--- config.mk ---
export PLATFORM = asap7
export DESIGN_NAME = nav_sequencer
export DESIGN_NICKNAME = d
export VERILOG_FILES = /design/src/rtl/nav_sequencer.sv
export SDC_FILE = /design/constraint.sdc
export NUM_CORES = 1
export LEC_CHECK = 0
export BUFFER_PORTS_ARGS = -buffer_cell BUFx2_ASAP7_75t_R
export CORE_AREA = 1.2 1.2 8.6 8.8
export CORNER = BC
export DETAILED_ROUTE_END_ITERATION = 12
export DIE_AREA = 0 0 9.8 10
export GPL_TIMING_DRIVEN = 0
export PLACE_DENSITY = 0.72
export SLEW_MARGIN = 5
export SYNTH_ARGS = -nofsm -noshare
export SYNTH_HDL_FRONTEND = slang
export SYNTH_SLANG_ARGS = --single-unit
--- constraint.sdc ---
# times in ps, capacitances in fF
create_clock -name clk -period 710 [get_ports clk]
set_clock_uncertainty 5 [all_clocks]
set_input_delay 142 -clock clk [delete_from_list [all_inputs] [get_ports clk]]
set_output_delay 142 -clock clk [all_outputs]
set_load 0.5 [all_outputs]
--- src/rtl/nav_sequencer.sv ---
// Obstacle-avoidance sequencer: drives forward until a debounced obstacle is seen,
// then halts, turns (alternating direction) and retries up to MAX_RETRY times before faulting.
module nav_sequencer #(
  parameter int DEBOUNCE    = 4,
  parameter int STOP_CYCLES = 1000,
  parameter int TURN_CYCLES = 50000000,
  parameter int MAX_RETRY   = 3
) (
  input  logic       clk,
  input  logic       rst_n,
  input  logic       enable,
  input  logic       obstacle,
  output logic       forward,
  output logic       turnLeft,
  output logic       turnRight,
  output logic       tooClose,
  output logic       fault,
  output logic [2:0] state
);

  localparam int TMAX = (STOP_CYCLES > TURN_CYCLES) ? STOP_CYCLES : TURN_CYCLES;
  localparam int TW   = $clog2(TMAX + 1);
  localparam int RW   = $clog2(MAX_RETRY + 1);
  localparam int DW   = $clog2(DEBOUNCE + 1);

  localparam logic [TW-1:0] STOP_LAST  = TW'(STOP_CYCLES - 1);
  localparam logic [TW-1:0] TURN_LAST  = TW'(TURN_CYCLES - 1);
  localparam logic [RW-1:0] RETRY_LAST = RW'(MAX_RETRY - 1);
  localparam logic [DW-1:0] DB_LAST    = DW'(DEBOUNCE - 1);

  typedef enum logic [2:0] {
    S_IDLE  = 3'd0,
    S_FWD   = 3'd1,
    S_STOP  = 3'd2,
    S_TURN  = 3'd3,
    S_FAULT = 3'd4
  } state_e;

  logic [1:0]    sync_q;
  logic          obs_s;
  logic [DW-1:0] db_cnt_q;
  logic          obs_db_q;

  state_e        state_q, state_d;
  logic [TW-1:0] timer_q, timer_d;
  logic [RW-1:0] retry_q, retry_d;
  logic          dir_q, dir_d;

  assign obs_s = sync_q[1];
  assign state = state_q;

  // NOTE: sequential state always uses non-blocking (<=) so every flop samples pre-edge values.
  always_ff @(posedge clk) begin
    if (!rst_n) begin
      sync_q   <= '0;
      db_cnt_q <= '0;
      obs_db_q <= 1'b0;
    end else begin
      sync_q <= {sync_q[0], obstacle};
      if (!obs_s) begin
        db_cnt_q <= '0;
        obs_db_q <= 1'b0;
      end else if (db_cnt_q == DB_LAST) begin
        obs_db_q <= 1'b1;
      end else begin
        db_cnt_q <= db_cnt_q + DW'(1);
      end
    end
  end

  // NOTE: every always_comb output is given a default first, so no path can infer a latch.
  always_comb begin
    state_d = state_q;
    timer_d = timer_q;
    retry_d = retry_q;
    dir_d   = dir_q;
    if (!enable) begin
      state_d = S_IDLE;
      timer_d = '0;
      retry_d = '0;
    end else begin
      case (state_q)
        S_IDLE: begin
          timer_d = '0;
          state_d = obs_db_q ? S_STOP : S_FWD;
        end
        S_FWD: begin
          timer_d = '0;
          if (obs_db_q) state_d = S_STOP;
        end
        S_STOP: begin
          if (timer_q == STOP_LAST) begin
            state_d = S_TURN;
            timer_d = '0;
          end else begin
            timer_d = timer_q + TW'(1);
          end
        end
        S_TURN: begin
          if (timer_q == TURN_LAST) begin
            timer_d = '0;
            if (!obs_db_q) begin
              state_d = S_FWD;
              dir_d   = ~dir_q;
              retry_d = '0;
            end else begin
              retry_d = retry_q + RW'(1);
              state_d = (retry_q == RETRY_LAST) ? S_FAULT : S_STOP;
            end
          end else begin
            timer_d = timer_q + TW'(1);
          end
        end
        S_FAULT: timer_d = '0;
        default: begin
          state_d = S_IDLE;
          timer_d = '0;
          retry_d = '0;
        end
      endcase
    end
  end

  // Outputs are decoded from the next state so they change on the same edge as state_q.
  always_ff @(posedge clk) begin
    if (!rst_n) begin
      state_q   <= S_IDLE;
      timer_q   <= '0;
      retry_q   <= '0;
      dir_q     <= 1'b0;
      forward   <= 1'b0;
      turnLeft  <= 1'b0;
      turnRight <= 1'b0;
      tooClose  <= 1'b1;
      fault     <= 1'b0;
    end else begin
      state_q   <= state_d;
      timer_q   <= timer_d;
      retry_q   <= retry_d;
      dir_q     <= dir_d;
      forward   <= (state_d == S_FWD);
      turnLeft  <= (state_d == S_TURN) && !dir_d;
      turnRight <= (state_d == S_TURN) && dir_d;
      tooClose  <= (state_d == S_IDLE) || (state_d == S_STOP) || (state_d == S_FAULT);
      fault     <= (state_d == S_FAULT);
    end
  end

endmodule
==> results of run 1 <==
-- logic make-up (layout without fill, tap and decap cells) --
group           Yosys count  after routing  synth area share (%)
simple gates            109            109                  36.0
flops                    42             42                  41.9
compound gates           31             31                  13.3
buf+inv                  29             48                  5.53
xor+xnor                  6              6                  3.29
-- flip-flops by register name, indices dropped and copies added, names as in the netlist --
name and cells:
db_cnt_q 3, dir_q 1, fault 1, forward 1, obs_db_q 1, retry_q 2
state 2, sync_q 2, timer_q 26, tooClose 1, turnLeft 1, turnRight 1
-- final cells by class --
type	count	area (um^2)
Buffer	8	0.700
Clock buffer	6	0.481
Clock inverter	2	0.146
Fill cell	301	21.3
Inverter	21	0.919
Multi-Input combinational cell	146	15.4
Sequential cell	42	12.2
Tap cell	54	1.57
Timing Repair Buffer	11	0.802
-- worst max-delay path by stage --
stage | depth (start not counted) | end | start | slack, ps
after global routing | 2 | state[1] | state[1]$_SDFF_PN0_ | 415
after CTS | 2 | state[1] | state[1]$_SDFF_PN0_ | 423
final | 2 | state[1] | state[1]$_SDFF_PN0_ | 424
after detailed placement | 6 | timer_q[25]$_SDFF_PN0_ | rst_n | 419
after floorplan | 5 | timer_q[25]$_SDFF_PN0_ | enable | 449
after global placement | 6 | timer_q[25]$_SDFF_PN0_ | rst_n | 417
-- critical path, delay by kind of cell (launching register included) --
kind                   cells  cell delay [ps]
buffers and inverters      2               44
flip-flops                 1               55
-- Yosys cell counts, drive strengths merged, types with 3 or more instances --
library cell and count:
OR3 13, NAND2 15, AND4 7, NOR2 4, BUF 8, DFFHQN 42
OR5 8, AOI21 3, XOR2 4, OAI21 10, AO21 4, AND3 23
OR2 10, INV 21, OA211 6, OR4 11, AND2 14
-- cell usage in the layout (no fill, tap or decap), types with 2 or more instances in the layout --
master,n
AOI21x1,3
NAND2x1,15
AND2x2,14
DFFHQNx1,42
OR4x1,10
NOR2x1,4
BUFx3,3
OR2x2,9
OA21x2,2
INVx3,2
OR5x1,8
AO21x1,4
XNOR2x2,2
OA211x2,6
OA31x2,2
AND4x1,6
BUFx2,20
INVx1,21
XOR2x2,4
OR3x1,11
OAI21x1,10
AND3x1,22
-- stage by stage --
| step | hold WS (ps) | cell area, um^2 | utilization [%] |
|---|---|---|---|
| floorplan | 35.5 | 29.3 | - |
| global placement | 36.6 | 31.6 | 59.1 |
| detailed placement | 36.9 | 31.6 | 59.1 |
| CTS | 37.9 | 32.3 | 60.3 |
| global route | 39.0 | 32.3 | 60.3 |
| finish | 37.7 | 32.3 | 60.3 |
-- per-layer routing --
layer	track usage, %	vias up	wire length, um
M2	12.5	1061	193
M4	1.84	9	21
M1	-	801	-
M5	1.60	0	8
M7	0	-	0
M6	0	0	0
M3	11.7	58	216
-- power by group through the flow --
stage          clock network [uW]  registers (uW)  logic (uW)
2_1_floorplan                   0            92.9        1.72
3_3_place_gp                    0            92.9        2.89
3_5_place_dp                    0            92.9        2.87
4_1_cts                      45.7            89.4        2.88
5_1_grt                      48.1            89.5        3.01
6_report                     44.7            89.4        2.85
==> impl_metrics.toml, run 1 <==
[worst_setup_path]
critPathKind = "flip-flop to output pin"
rrSetupSlack_ps = 461
endpoint_kind = "output pin"
critical_path.max_stage_delay_ps = 55
r2r_end = "timer_q[21]$_SDFF_PN0_"
worstPathCellList = "INVx1 -> BUFx2"
crit_slowest_cell = "DFFHQNx1"
cp_data_required_time_ps = 563
arrival_ps = 139
path_max_fanout = 7
worstReg2RegStart = "timer_q[3]$_SDFF_PN0_"
cp-start-kind = "flip-flop"
worst_r2r_path_depth = 7

[power_and_ir_drop]
p_comb_share_pct = 2.1
p_per_area_nw_per_um2 = 4250
p_int_uw = 105
totalPowerFinal_uw = 137
swShare_pct = 23.4
power.share.clock_pct = 32.7
p_seq_share_pct = 65.2
peakVddDrop_mv = 1.22
switchingPower_uw = 32.0
leakagePower_uw = 0.0199

[sta]
relSlewSlack_pct = 84.5
tns_ps = 0
worstMarginPinSlew_ps = 49.6
fin_crit_ps = 286
rsz0062_at_grt = "no"
max_freq_mhz = 3490
setup_violations = 0
finalHoldViolCount = 0
finalWorstSetupSlack_ps = 424
drv_slew = 0
finalCritPeriodShare_pct = 40.3

[route]
vias_per_cell = 6.65
wl_per_cell_um = 1.51
vias = 1929
wl_um = 439
drc = 0
dr.pass1.iters = 3
drtIter0Drc = 29
antenna_left = 0

[die]
boundaryPins = 12
die_area_um2 = 98.0
rows = 27
fp.dieH_um = 10
start_util_pct = 54.7
core-area_um2 = 53.5
die_x_um = 9.80

[layout]
syn_to_final_growth_pct = 10.3
fin_cells = 290
antenna_cells = 0
drive_above_1_share_pct = 31.4
fin_nets = 239

[global_routing]
grt_use_total_pct = 5.72
grt_overflow = 0
grt_pass1_wl_um = 744
grt_pass1_vias = 1786
grt_max_degree = 14

[synthesis]
synth_seq_cells = 42
synthFlopType = "DFFHQNx1"
synthCells = 217
synthesis.area_um2 = 29.3
synth.avg_cell_area_um2 = 0.135
ys_warn_count = 1
yosysSeqAreaShare_pct = 41.9
synth_area_leaders = "DFFHQNx1 (42%), AND3x1 (6.6%), NAND2x1 (4.5%)"
yosys.area.top_type = "DFFHQNx1"
synth_top_area_share_pct = 41.9
synth_nets = 221
ys_types = 36
async_reset_ff_share_pct = 0

[placement]
dp_hpwl_um = 338
gp_congestion = 0.565
port_buffers = 11
place_ws_ps = 419
dp.cells = 282

[clock_network]
root_buffer = "BUFx2"
insertion_delay_ps = 40
cts_sinks = 42
cts_buffer_depth = 2
cts.reportedPaths.clkPinSlew_ps = 30
numCtsBuffers = 5
cts_tree = "done"
holdBufCountCts = 0
cts_resized = 0
cts_setup_buffers = 0
htree_num_levels = 2

[flow_run]
cap_viol_max_count = 0

[outcome]
outcome = "finished, final reports clean"

[hold_path]
hp-class = "flip-flop to flip-flop"
whs_path_depth = 2
worstHoldStart = "sync_q[0]$_SDFF_PN0_"
min_to = "sync_q[1]$_SDFF_PN0_"
Power figures use the tool's default switching activity.
==> inputs of run 2 (changes only) <==
--- a/config.mk
+++ b/config.mk
@@ -6,12 +6,12 @@
 export NUM_CORES = 1
 export LEC_CHECK = 0
 export BUFFER_PORTS_ARGS = -buffer_cell BUFx2_ASAP7_75t_R
-export CORE_AREA = 1.2 1.2 8.6 8.8
+export CORE_AREA = 1.2 1.2 8.7 8.9
 export CORNER = BC
 export DETAILED_ROUTE_END_ITERATION = 12
-export DIE_AREA = 0 0 9.8 10
+export DIE_AREA = 0 0 9.9 10.1
 export GPL_TIMING_DRIVEN = 0
-export PLACE_DENSITY = 0.72
+export PLACE_DENSITY = 0.73
 export SLEW_MARGIN = 5
 export SYNTH_ARGS = -nofsm -noshare
 export SYNTH_HDL_FRONTEND = slang
==> constraint.sdc (replaced) <==
# times in ps, capacitances in fF
create_clock -name clk -period 250 [get_ports clk]
set_clock_uncertainty 5 [all_clocks]
set_input_delay 50 -clock clk [delete_from_list [all_inputs] [get_ports clk]]
set_output_delay 50 -clock clk [all_outputs]
set_load 0.5 [all_outputs]
==> impl_metrics.toml, run 2 (synthesis gave the netlist of run 1 again) <==
[route]
dr.pass1.iters = 4
antenna_left = 0
vias = 1940
route.m3.wl_um = 218
m4_length_um = 28
vias_per_cell = 6.71
wl_um = 453
drtIter0Drc = 50
drc = 0
wl_m2_um = 197
wl_per_cell_um = 1.57

[worst_setup_path]
endpoint_kind = "flip-flop"
arrival_ps = 261
cp-start-kind = "flip-flop"
critPathKind = "flip-flop to flip-flop"
path_max_fanout = 8
cp_data_required_time_ps = 274

[layout]
final_common_cell = "DFFHQNx1"
antenna_cells = 0
largest_reg_flops = 26
fin_nets = 240
final_cell_mix = "DFFHQNx1 (41), AND3x1 (22), INVx1 (21), BUFx2 (20), NAND2x1 (15)"
top_register = "timer_q"
reg_top3 = "timer_q x26, db_cnt_q x3"
drive_above_1_share_pct = 31.5
syn_to_final_growth_pct = 10.1

[sta]
fin_crit_ps = 237
finalHoldViolCount = 0
tns_ps = 0
worstMarginPinSlew_ps = 48.2
setup_violations = 0
relSlewSlack_pct = 84.9
rsz0062_at_grt = "no"
max_freq_mhz = 4210
drv_slew = 0
whs_ps = 15.2
finalCritPeriodShare_pct = 95.0

[placement]
port_buffers = 11
dp_hpwl_um = 337
gp_congestion = 0.544

[die]
rows = 27
core-area_um2 = 54.3
die_area_um2 = 100
boundaryPins = 12
fp.dieH_um = 10.1
start_util_pct = 53.9
die_x_um = 9.90

[clock_network]
insertion_delay_ps = 39
cts.reportedPaths.clkPinSlew_ps = 25
cts_sinks = 42
numCtsBuffers = 5
holdBufCountCts = 0
root_buffer = "BUFx2"
htree_num_levels = 2
cts_tree = "done"
cts_buffer_depth = 2

[power_and_ir_drop]
p_int_uw = 293
leakagePower_uw = 0.0200
swShare_pct = 21.7
p_seq_share_pct = 67.8
p_comb_share_pct = 2.2
p_per_area_nw_per_um2 = 11600
peakVddDrop_mv = 2.76
switchingPower_uw = 81.1
power.share.clock_pct = 30.1

[global_routing]
grt_pass1_vias = 1774
grt_overflow = 0
grt_pass1_wl_um = 771
grt_max_degree = 12
grt_use_total_pct = 5.99

[outcome]
outcome = "finished, final reports clean"

[flow_run]
cap_viol_max_count = 0

[hold_path]
hp-class = "input port to flip-flop"
==> run 2: final cells by class <==
class	instances	area, um^2
timing repair buffer	12	0.889
buffer	8	0.700
tap	54	1.57
multi-input combinational	146	15.4
clock buffer	6	0.481
inverter	21	0.919
fill	304	22.1
sequential	42	12.3
==> run 2: layer usage <==
| layer | share of wire (%) | global-route usage (%) |
|---|---|---|
| M5 | 1.8 | 2.01 |
| M3 | 48 | 11.6 |
| M2 | 43 | 13.8 |
| M6 | 0 | 0 |
| M4 | 6.2 | 1.81 |
| M7 | 0 | 0 |
==> run 2: metrics by stage <==
stage | instances | power, uW | area, um^2 | worst slack (ps) | utilization (%)
floorplan | 217 | 269 | 29.3 | 14.0 | -
global placement | 282 | 272 | 31.6 | 2.15 | 58.2
detailed placement | 282 | 272 | 31.6 | 2.71 | 58.2
CTS | 288 | 377 | 32.1 | 1.62 | 59.1
global route | 289 | 384 | 32.2 | 5.05 | 59.3
finish | 289 | 374 | 32.2 | 12.5 | 59.3
==> run 2: worst max-delay path, cell delays in order, from the launching register on <==
cell and delay, ps:
DFFHQNx2 53, OR5x1 31, BUFx3 19, OR5x1 41
OR3x2 32, OR5x1 35, AOI21x1 10
==> run 2: path summary, 6_finish.rpt <==
path / start / end / slack, ps / cells after the start
worst max-delay path: timer_q[0]$_SDFF_PN0_ / retry_q[1]$_SDFFE_PN0P_ / 13 / 6
worst min-delay path: obstacle / sync_q[0]$_SDFF_PN0_ / 15 / 2
worst max register to register: timer_q[0]$_SDFF_PN0_ / retry_q[1]$_SDFFE_PN0P_ / 13 / 6
worst min register to register: sync_q[0]$_SDFF_PN0_ / sync_q[1]$_SDFF_PN0_ / 38 / 2
==> run 2: power groups by stage <==
stage	clock network (uW)	registers [uW]	logic, uW
6_report	113	254	8.11
3_5_place_dp	0	264	8.10
5_1_grt	122	254	8.63
2_1_floorplan	0	264	4.86
3_3_place_gp	0	264	8.11
4_1_cts	115	254	8.17
==> run 2: what timing repair did <==
| action | in CTS | in global routing |
|---|---|---|
| setup endpoints to repair | 0 | 1 |
| endpoints found under the hold margin | 0 | 0 |
| setup buffers | 0 | 1 |
| gates resized for setup | 0 | 1 |
